### config.mk
export PLATFORM = asap7
export DESIGN_NAME = mont_modexp_ctrl
export DESIGN_NICKNAME = d
export VERILOG_FILES = /design/src/rtl/mont_modexp_ctrl.sv
export SDC_FILE = /design/constraint.sdc
export NUM_CORES = 1
export LEC_CHECK = 0
export BUFFER_PORTS_ARGS = -buffer_cell BUFx4_ASAP7_75t_R
export CAP_MARGIN = 20
export CORE_ASPECT_RATIO = 0.9
export CORE_UTILIZATION = 29
export CORNER = TC
export DETAILED_ROUTE_END_ITERATION = 7
export GPL_TIMING_DRIVEN = 0
export HOLD_SLACK_MARGIN = 6.0
export PLACE_DENSITY = 0.47
export SYNTH_ARGS = -nofsm -noshare
export SYNTH_HDL_FRONTEND = slang
export SYNTH_SLANG_ARGS = --single-unit
### constraint.sdc
# times in ps, capacitances in fF
create_clock -name clk -period 945 [get_ports clk]
set_input_delay 141.75 -clock clk [delete_from_list [all_inputs] [get_ports clk]]
set_output_delay 141.75 -clock clk [all_outputs]
set_load 0.5 [all_outputs]
### src/rtl/mont_modexp_ctrl.sv
// mont_modexp_ctrl: left-to-right square-and-multiply modexp sequencer driving one Montgomery multiplier.
// Build option LEADING_ZERO_SKIP_EN: squaring starts at the MSB set bit of exp instead of bit EXP_WIDTH-1.
module mont_modexp_ctrl #(
  parameter int WORD_WIDTH = 32,
  parameter int EXP_WIDTH  = WORD_WIDTH
) (
  input  logic                  clk,
  input  logic                  reset,
  input  logic                  start,
  input  logic [WORD_WIDTH-1:0] m,
  input  logic [WORD_WIDTH-1:0] base,
  input  logic [EXP_WIDTH-1:0]  exp,
  input  logic [WORD_WIDTH-1:0] r2,
  output logic                  busy,
  output logic                  done,
  output logic                  err,
  output logic [WORD_WIDTH-1:0] result,
  output logic                  mm_enable,
  output logic [WORD_WIDTH-1:0] mm_x,
  output logic [WORD_WIDTH-1:0] mm_y,
  output logic [WORD_WIDTH-1:0] mm_m,
  input  logic                  mm_done,
  input  logic [WORD_WIDTH-1:0] mm_result
);
  localparam int BW = EXP_WIDTH > 1 ? $clog2(EXP_WIDTH) : 1;
  typedef enum logic [1:0] {S_IDLE, S_ISSUE, S_WAIT, S_FINISH} state_t;
  typedef enum logic [2:0] {OP_BASE, OP_ONE, OP_SQ, OP_MUL, OP_OUT} op_t;
  state_t r_state, w_next;
  op_t r_op, w_op_next;
  logic [WORD_WIDTH-1:0] r_m, r_base, r_r2, r_acc, r_bbar, r_result;
  logic [EXP_WIDTH-1:0] r_exp;
  logic [BW-1:0] r_bit, w_bit_next, w_bit_top;
  logic r_err, r_done, r_mm_enable, w_done, w_enable, w_accept, w_capture, w_skip_all;
  // The done cycle is already back in IDLE but still reports busy, so it must not accept.
  assign w_accept  = r_state == S_IDLE && start && !r_done;
  assign w_capture = r_state == S_WAIT && mm_done;
`ifdef LEADING_ZERO_SKIP_EN
  always_comb begin
    w_bit_top = '0;
    for (int i = 0; i < EXP_WIDTH; i++) if (r_exp[i]) w_bit_top = BW'(i);
  end
  assign w_skip_all = r_exp == '0;
`else
  assign w_bit_top  = BW'(EXP_WIDTH - 1);
  assign w_skip_all = 1'b0;
`endif
  always_ff @(posedge clk or posedge reset) begin
    if (reset) r_state <= S_IDLE;
    else r_state <= w_next;
  end
  always_comb begin
    w_next = r_state;
    case (r_state)
      S_IDLE:  if (w_accept) w_next = m[0] ? S_ISSUE : S_FINISH;
      S_ISSUE: w_next = S_WAIT;
      S_WAIT:  if (mm_done) w_next = r_op == OP_OUT ? S_FINISH : S_ISSUE;
      default: w_next = S_IDLE;
    endcase
  end
  always_comb begin
    w_op_next  = OP_OUT;
    w_bit_next = r_bit;
    case (r_op)
      OP_BASE: w_op_next = OP_ONE;
      OP_ONE: begin
        w_bit_next = w_bit_top;
        w_op_next  = w_skip_all ? OP_OUT : OP_SQ;
      end
      OP_SQ, OP_MUL: begin
        if (r_op == OP_SQ && r_exp[r_bit]) w_op_next = OP_MUL;
        else if (r_bit != '0) begin
          w_bit_next = r_bit - BW'(1);
          w_op_next  = OP_SQ;
        end
      end
      default: w_op_next = OP_OUT;
    endcase
  end
  always_ff @(posedge clk or posedge reset) begin
    if (reset) begin
      r_m      <= '0;
      r_base   <= '0;
      r_r2     <= '0;
      r_exp    <= '0;
      r_acc    <= '0;
      r_bbar   <= '0;
      r_result <= '0;
      r_err    <= 1'b0;
      r_op     <= OP_BASE;
      r_bit    <= '0;
    end else if (w_accept) begin
      r_m    <= m;
      r_base <= base;
      r_exp  <= exp;
      r_r2   <= r2;
      r_op   <= OP_BASE;
      r_err  <= 1'b0;
    end else if (w_capture) begin
      r_op  <= w_op_next;
      r_bit <= w_bit_next;
      if (r_op == OP_BASE) r_bbar <= mm_result;
      else if (r_op == OP_OUT) r_result <= mm_result;
      else r_acc <= mm_result;
    end else if (r_state == S_FINISH && !r_m[0]) begin
      r_err    <= 1'b1;
      r_result <= '0;
    end
  end
  always_comb begin
    w_enable = r_state == S_ISSUE;
    w_done   = r_state == S_FINISH;
  end
  always_ff @(posedge clk or posedge reset) begin
    if (reset) begin
      r_mm_enable <= 1'b0;
      r_done      <= 1'b0;
    end else begin
      r_mm_enable <= w_enable;
      r_done      <= w_done;
    end
  end
  assign busy      = r_state != S_IDLE || r_done;
  assign done      = r_done;
  assign err       = r_err;
  assign result    = r_result;
  assign mm_enable = r_mm_enable;
  assign mm_m      = r_m;
  assign mm_x      = r_op == OP_BASE ? r_base : r_op == OP_ONE ? WORD_WIDTH'(1) : r_acc;
  assign mm_y      = (r_op == OP_BASE || r_op == OP_ONE) ? r_r2 :
                     r_op == OP_SQ ? r_acc : r_op == OP_MUL ? r_bbar : WORD_WIDTH'(1);
endmodule

==> impl_metrics.env, run 1 <==
export IMPL_reg2reg_depth=8
export IMPL_root_buffer="BUFx8"
export IMPL_cp_startpoint="r_op[0]"
export IMPL_slew_headroom=0.661
export IMPL_core_um2=591
export IMPL_vias=13300
export IMPL_clock_skew_ps=6.98
export IMPL_nets=1931
export IMPL_io_pins=296
export IMPL_drc=0
export IMPL_gp_congestion=0.562
export IMPL_status="completed"
export IMPL_clk_pin_slew_worst_paths_ps=16
export IMPL_via_per_inst=6.67
export IMPL_drt_antenna_violating_nets=0
export IMPL_period_share=0.559
export IMPL_criticalPathCategory="register to primary output"
export IMPL_end_kind="primary output"
export IMPL_cts_setup_buffers=0
export IMPL_pwr_density_cell_nw_per_um2=7590
export IMPL_fin_area_um2=229
export IMPL_cts_tree="done"
export IMPL_layout_cells_non_filler=1990
export IMPL_clock_path_buffers=3
export IMPL_worst_pin_slew_ps=109
export IMPL_synth_warning_count=1
export IMPL_syn_inst=1214
export IMPL_critPathMaxFanout=10
export IMPL_numCtsBuffers=16
export IMPL_htreeDepth=1
export IMPL_rr_startpoint="r_state[1]"
export IMPL_cap_violations=0
export IMPL_dpl_hpwl_um=3990
export IMPL_routedWlPerCell_um=2.68
export IMPL_r2r_slack_ps=575
export IMPL_rsz0062_at_grt="false"
export IMPL_final_cell_mix="BUFx4 (295), DFFASRHQNx1 (237), TIEHIx1 (237)"
export IMPL_port_buffers=295
export IMPL_grt_pass1_vias=12100
export IMPL_die_w_um=27.8
export IMPL_cts_hold_buf=0
export IMPL_netlist_area_um2=174
export IMPL_yosysTopAreaCell="DFFASRHQNx1"
export IMPL_ys_types=28
export IMPL_drt_pass1_iterations=3
export IMPL_grt_pass1_wl_um=7670
export IMPL_r2r_end="result[9]"
export IMPL_placedInstanceArea_um2=222
export IMPL_drtIter0Drc=260
export IMPL_worst_ep_arrival_time_ps=387
export IMPL_ys_seq_elements=237
export IMPL_hold_path_class="register to register"
export IMPL_avgSynthCellArea_um2=0.143
export IMPL_antenna_cells=0
export IMPL_post_place_cells=1962
export IMPL_overflow=0
export IMPL_ctsResizeCount=0
export IMPL_cp_start_kind="register"
export IMPL_routed_wl_um=5330
export IMPL_synth_area_leaders="DFFASRHQNx1 (52%), OA21x2 (12%), NAND2x1 (8.6%)"
export IMPL_crit_end="mm_y[25]"
export IMPL_die_area_um2=702
export IMPL_timing_final_crit_period_ps=529
export IMPL_die_h_um=25.2
export IMPL_setup_viol=0
export IMPL_synth_top_cell_area_share=0.517
export IMPL_tns_ps=0
export IMPL_grt_max_degree=57
export IMPL_final_layout_size_suffix_gt1_frac=0.433
export IMPL_clock_fmax_mhz=1890
export IMPL_synth_seq_area_share=0.517
export IMPL_cellLeakagePower_uw=0.177
export IMPL_hold_violations=0
export IMPL_fill_cells=3078
export IMPL_initial_core_util=0.294
export IMPL_cts_sinks=237
export IMPL_std_cell_rows=85
export IMPL_crit_required_ps=803
export IMPL_ir_worst_vdd_v=0.00182
export IMPL_insertion_delay_ps=85
export IMPL_grt_usage=0.0893
export IMPL_area_delta_synth_final_pct=31.6
export IMPL_final_common_cell="BUFx4"
export IMPL_final_max_slew_viol_count=0
-- flip-flops by register name, summed over array words and instances (netlist names) --
| signal | count |
|---|---|
| done | 1 |
| err | 1 |
| mm_enable | 1 |
| mm_m | 32 |
| r_acc | 32 |
| r_base | 32 |
| r_bbar | 32 |
| r_bit | 5 |
| r_exp | 32 |
| r_op | 3 |
| r_r2 | 32 |
| r_state | 2 |
| result | 32 |
-- worst max-delay path: stages, from the launching register on --
cell	delay, ps
DFFASRHQNx1	73
BUFx2	49
BUFx2	52
NAND2x1	14
OA211x2	38
AO21x1	23
AND2x2	21
BUFx4	25
-- stage by stage --
stage / setup WS (ps) / power [uW] / utilization / hold slack, ps
finish: 416 / 1740 / 0.387 / 68.7
floorplan: 151 / 1180 / - / 67.6
CTS: 415 / 1750 / 0.387 / 69.5
global placement: -129 / 1500 / 0.373 / 69.2
global route: 404 / 1810 / 0.387 / 70.6
detailed placement: 508 / 1500 / 0.376 / 69.4
-- metal layers --
metal | wire (um) | vias to the layer above | track usage
M1 | - | 4792 | -
M2 | 2320 | 7543 | 0.225
M3 | 2350 | 723 | 0.165
M4 | 391 | 214 | 0.0231
M5 | 271 | 2 | 0.0266
M6 | 0 | 0 | 0
M7 | 0 | - | 0
-- cells in the mapped netlist --
cell type	instances
DFFASRHQNx1	237
OA21x2	196
NAND2x1	171
INVx1	148
AO21x1	84
BUFx2	79
OR2x2	69
AND2x2	48
AND3x1	40
OR3x1	38
OA211x2	37
OAI21x1	33
NOR2x1	6
AO221x1	4
OA22x2	4
AND4x1	3
AOI21x1	3
BUFx12f	2
BUFx3	2
BUFx6f	2
AND2x4	1
AO222x2	1
AO32x1	1
AOI211x1	1
INVx4	1
OR4x1	1
OR5x1	1
TIEHIx1	1
-- logic make-up after synthesis --
logic type / after synthesis / synth area share
simple gates: 378 / 0.191
compound gates: 364 / 0.216
flops: 237 / 0.517
buf+inv: 234 / 0.0765
other cells: 1 / 0.000252
-- how the worst min path moves through the flow --
stage               startpoint    endpoint  cells after the start
finish               r_exp[18]   r_exp[18]                      2
global route        r_base[18]  r_base[18]                      2
CTS                  r_exp[18]   r_exp[18]                      2
detailed placement  r_base[24]  r_base[24]                      2
global placement     r_base[4]   r_base[4]                      2
floorplan            r_exp[10]   r_exp[10]                      2
-- area by class of cell --
cell class	count	area (um^2)	area share
tap	213	6.21	0.0271
clock inverter	2	0.175	0.000764
multi-input combinational	742	70.7	0.309
buffer	85	6.75	0.0295
tie	237	10.4	0.0453
inverter	149	6.60	0.0289
timing repair buffer	299	31.9	0.139
clock buffer	26	6.40	0.0280
sequential	237	89.8	0.392
-- power breakdown --
part / switching [uW] / leakage, uW / total (uW) / internal (uW)
Clock: 111 / 0.00999 / 252 / 141
Sequential: 87.0 / 0.0436 / 587 / 500
Combinational: 379 / 0.124 / 898 / 519
(Power assumes the default switching activity.)
==> run 2, diff against run 1 <==
- PLACE_DENSITY: 0.47 -> 0.48
- clock period: 945 -> 431 ps (I/O delays scaled with it)
==> impl_metrics.env, run 2 (same netlist as run 1, synthesis figures left out) <==
export IMPL_ir_worst_vdd_v=0.00394
export IMPL_initial_core_util=0.294
export IMPL_final_util=0.394
export IMPL_drc=0
export IMPL_timing_final_crit_period_ps=412
export IMPL_insertion_delay_ps=86
export IMPL_path_delay_family="buffers and inverters"
export IMPL_drt_pass1_iterations=3
export IMPL_via_per_inst=6.55
export IMPL_die_h_um=25.2
export IMPL_drt_antenna_violating_nets=0
export IMPL_crit_required_ps=366
export IMPL_vias=13400
export IMPL_status="completed"
export IMPL_crit_buf_inv=3
export IMPL_root_buffer="BUFx8"
export IMPL_die_w_um=27.8
export IMPL_cts_sinks=237
export IMPL_overflow=0
export IMPL_nets=1994
export IMPL_clk_pin_slew_worst_paths_ps=17
export IMPL_end_kind="primary output"
export IMPL_port_buffers=295
export IMPL_drtIter0Drc=304
export IMPL_clock_fmax_mhz=2430
export IMPL_slew_headroom=0.234
export IMPL_worst_ep_arrival_time_ps=347
export IMPL_clock_path_buffers=3
export IMPL_placedInstanceArea_um2=222
export IMPL_hold_path_end="r_acc[11]"
export IMPL_rr_startpoint="r_state[1]"
export IMPL_routedWlPerCell_um=2.60
export IMPL_numCtsBuffers=16
export IMPL_area_delta_synth_final_pct=33.8
export IMPL_r2r_end="result[9]"
export IMPL_clock_skew_ps=8.02
export IMPL_cellLeakagePower_uw=0.180
export IMPL_criticalPathCategory="register to primary output"
export IMPL_rsz0062_at_grt="false"
export IMPL_period_share=0.956
export IMPL_hold_violations=0
export IMPL_final_common_cell="BUFx4"
export IMPL_gp_congestion=0.551
export IMPL_antenna_cells=0
export IMPL_critPathMaxFanout=10
export IMPL_r2r_slack_ps=66
export IMPL_cap_violations=0
export IMPL_worst_pin_slew_ps=245
export IMPL_htreeDepth=1
export IMPL_pwr_density_cell_nw_per_um2=16300
export IMPL_cts_tree="done"
export IMPL_hold_path_cell_count=2
export IMPL_dpl_hpwl_um=3970
export IMPL_slowest_stage="DFFASRHQNx1"
export IMPL_setup_viol=0
export IMPL_grt_max_degree=92
export IMPL_final_cell_mix="BUFx4 (295), DFFASRHQNx1 (237), TIEHIx1 (237)"
export IMPL_path_cells="BUFx6f -> BUFx4f -> NAND2x1 -> OA211x2 -> AO21x1 -> AND2x2 -> BUFx4"
export IMPL_hold_path_class="input port to register"
export IMPL_io_pins=296
export IMPL_hold_path_startpoint="mm_result[11]"
export IMPL_core_um2=591
export IMPL_final_layout_size_suffix_gt1_frac=0.454
export IMPL_fin_total_pwr_uw=3790
export IMPL_seq_area_um2=89.8
export IMPL_grt_pass1_wl_um=7710
export IMPL_grt_pass1_vias=12200
export IMPL_grt_usage=0.0897
export IMPL_fin_area_um2=233
export IMPL_fill_cells=3121
export IMPL_die_area_um2=702
export IMPL_slowest_delay_ps=74
export IMPL_std_cell_rows=85
export IMPL_multiInputGateArea_um2=70.8
export IMPL_final_max_slew_viol_count=0
export IMPL_tns_ps=0
export IMPL_reg2reg_depth=8
export IMPL_cp_start_kind="register"
export IMPL_routed_wl_um=5340
-- run 2: how the worst max path moves through the flow --
stage | startpoint | end | cells after the start
6_report | r_op[0] | mm_y[11] | 7
3_3_place_gp | reset | result[22] | 2
3_5_place_dp | r_op[0] | mm_y[23] | 7
5_1_grt | r_op[0] | mm_y[23] | 7
4_1_cts | r_op[0] | mm_y[23] | 7
2_1_floorplan | reset | done | 1
-- run 2: metal layers --
layer	vias up	wire length, um	GRT usage
M7	-	0	0
M3	709	2390	0.166
M4	207	418	0.0262
M6	0	0	0
M5	2	250	0.0255
M2	7597	2280	0.225
M1	4917	-	-
-- run 2: timing repair --
| action | CTS | global route |
|---|---|---|
| pin swaps | 0 | 0 |
| gates cloned | 0 | 0 |
| endpoints found under the hold margin | 80 | 26 |
| hold buffers | 43 | 21 |
| setup endpoints to repair | 26 | 28 |
| resized for setup | 5 | 7 |
| setup buffers | 0 | 1 |
-- run 2: worst register-to-register path, delay by kind of cell, from the launching register on --
kind	cells	stage delay, ps
and+or+nand+nor	3	101
buffers and inverters	3	100
DFF	1	83
AOI/OAI and AO/OA	2	59
-- run 2: cell type report --
type | count | share of cell area
well taps | 213 | 0.0267
flip-flops and latches | 237 | 0.386
plain buffers | 85 | 0.0298
clock buffers | 22 | 0.0246
tie cells | 237 | 0.0446
repair buffers | 362 | 0.154
clock inverters | 5 | 0.00163
inverters | 149 | 0.0287
multi-input cells | 742 | 0.304
-- run 2: metrics by stage --
stage	cells	worst slack (ps)	hold WS (ps)
final	2052	18.9	11.3
after global routing	2052	3.30	6.12
after CTS	2030	1.16	6.25
after detailed placement	1960	68.0	69.2
after global placement	1958	-131	69.3
after floorplan	1450	48.3	67.6
-- run 2: power breakdown --
part / leakage, uW / internal [uW] / total, uW / switching, uW
registers: 0.0436 / 1100 / 1290 / 193
logic: 0.127 / 1150 / 1980 / 831
clock network: 0.00921 / 281 / 523 / 243
==> run 3, diff against run 2 <==
- clock period: 431 -> 350 ps (I/O delays scaled with it)
==> impl_metrics.env, run 3 (same netlist as run 1, synthesis figures left out) <==
export IMPL_final_common_cell="BUFx4"
export IMPL_violations="negative setup slack"
export IMPL_hold_path_class="input port to register"
export IMPL_core_um2=591
export IMPL_cap_violations=0
export IMPL_grt_max_degree=87
export IMPL_final_cell_mix="BUFx4 (256), DFFASRHQNx1 (237), TIEHIx1 (237)"
export IMPL_die_w_um=27.8
export IMPL_routedWlPerCell_um=2.55
export IMPL_die_area_um2=702
export IMPL_drtIter0Drc=224
export IMPL_numCtsBuffers=16
export IMPL_pwr_density_cell_nw_per_um2=20000
export IMPL_insertion_delay_ps=86
export IMPL_drc=0
export IMPL_path_delay_family="buffers and inverters"
export IMPL_clock_path_buffers=3
export IMPL_slowest_stage="DFFASRHQNx1"
export IMPL_final_max_slew_viol_count=0
export IMPL_rr_startpoint="r_op[1]"
export IMPL_hold_path_end="r_r2[15]"
export IMPL_hold_violations=0
export IMPL_status="complete, but fails checks"
export IMPL_nets=2077
export IMPL_seq_area_um2=89.8
export IMPL_cts_sinks=237
export IMPL_drt_pass1_iterations=4
export IMPL_std_cell_rows=85
export IMPL_clock_fmax_mhz=2660
export IMPL_ir_worst_vdd_v=0.00494
export IMPL_clk_pin_slew_worst_paths_ps=17
export IMPL_crit_required_ps=298
export IMPL_worst_pin_slew_ps=267
export IMPL_cellLeakagePower_uw=0.193
export IMPL_clock_skew_ps=7.53
export IMPL_setup_viol=63
export IMPL_rsz0062_at_grt="true"
export IMPL_worst_ep_arrival_time_ps=323
export IMPL_drt_antenna_violating_nets=0
export IMPL_critPathMaxFanout=8
export IMPL_slowest_delay_ps=64
export IMPL_finalWorstSetupSlack_ps=-25.6
export IMPL_multiInputGateArea_um2=71.1
export IMPL_end_kind="primary output"
export IMPL_cp_common_cell="BUFx6f"
export IMPL_fill_cells=3105
export IMPL_area_delta_synth_final_pct=39.2
export IMPL_gp_congestion=0.559
export IMPL_hold_path_startpoint="r2[15]"
export IMPL_tns_ps=-1132
export IMPL_vias=13900
export IMPL_slew_headroom=0.167
export IMPL_final_layout_size_suffix_gt1_frac=0.480
export IMPL_crit_buf_inv=3
export IMPL_htreeDepth=1
export IMPL_fin_total_pwr_uw=4850
export IMPL_antenna_cells=0
export IMPL_hold_path_cell_count=3
export IMPL_routed_wl_um=5450
export IMPL_root_buffer="BUFx8"
export IMPL_dpl_hpwl_um=3970
export IMPL_overflow=0
export IMPL_r2r_slack_ps=13
export IMPL_dp_worst_setup_slack_ps=-19.0
export IMPL_die_h_um=25.2
export IMPL_reg2reg_depth=8
export IMPL_criticalPathCategory="register to primary output"
export IMPL_period_share=1.07
export IMPL_via_per_inst=6.50
export IMPL_initial_core_util=0.294
export IMPL_path_cells="BUFx6f -> BUFx6f -> NAND2x1 -> OA211x2 -> AO21x1 -> AND2x2 -> BUFx4"
export IMPL_cp_start_kind="register"
export IMPL_io_pins=296
export IMPL_grt_pass1_vias=12600
export IMPL_r2r_end="r_bbar[14]"
export IMPL_port_buffers=295
export IMPL_grt_usage=0.0911
export IMPL_cts_tree="done"
export IMPL_timing_final_crit_period_ps=376
export IMPL_grt_pass1_wl_um=7860
-- run 3: changes by cell type in the layout (fill, tap and decap cells not counted), moves of 3 or more --
cell     previous run  this run
BUFx4             295       256
NAND2x2             1         5
BUFx2             140       191
BUFx4f              2        38
INVx3               4         1
NAND2x1           170       166
BUFx6f              3        25
BUFx3               5        18
-- run 3: what timing repair did --
action                                  4_1_cts  5_1_grt
hold buffers                                 94       37
setup buffers                                11        1
gates cloned                                  3        2
pin swaps                                    23        5
endpoints found under the hold margin       227       37
endpoints found under the setup margin       94       82
resized for setup                           101       25
-- run 3: worst max path at each step --
stage          startpoint    endpoint  slack, ps  cells past startpoint
6_report          r_op[0]     mm_y[6]        -26                      7
5_1_grt           r_op[0]    mm_y[14]        -39                      6
4_1_cts           r_op[0]    mm_y[23]        -30                      7
3_5_place_dp   r_state[1]   result[5]        -19                      8
3_3_place_gp        reset  result[22]        -46                      2
2_1_floorplan    r_bit[0]    r_bit[3]         37                     10
-- run 3: power breakdown --
group	switching (uW)	total (uW)	internal, uW
clock	301	674	373
sequential	236	1590	1350
combinational	1080	2590	1510
total	1610	4850	3240
-- run 3: through the flow --
step | utilization | area (um^2) | hold WS (ps) | std cells
finish | 0.409 | 242 | 11.2 | 2136
global route | 0.409 | 242 | 6.09 | 2136
detailed placement | 0.375 | 222 | 69.5 | 1960
CTS | 0.403 | 238 | 6.12 | 2096
floorplan | - | 184 | 60.5 | 1450
global placement | 0.373 | 221 | 69.0 | 1958
-- run 3: area by class of cell --
| cell class | count | area share |
|---|---|---|
| Buffer | 85 | 0.0332 |
| Clock buffer | 26 | 0.0259 |
| Clock inverter | 2 | 0.000843 |
| Inverter | 149 | 0.0277 |
| Multi-Input combinational cell | 742 | 0.294 |
| Sequential cell | 237 | 0.371 |
| Tap cell | 213 | 0.0257 |
| Tie cell | 237 | 0.0428 |
| Timing Repair Buffer | 445 | 0.179 |
-- run 3: worst min-delay path, stage by stage --
cell	delay, ps
BUFx4	22
OR2x2	22
OA21x2	16
-- run 3: metal layers --
metal / routed length, um / vias up / GRT usage
M1: - / 5084 / -
M2: 2370 / 7846 / 0.233
M3: 2460 / 738 / 0.169
M4: 366 / 211 / 0.0201
M5: 252 / 0 / 0.0266
M6: 0 / 0 / 0
M7: 0 / - / 0
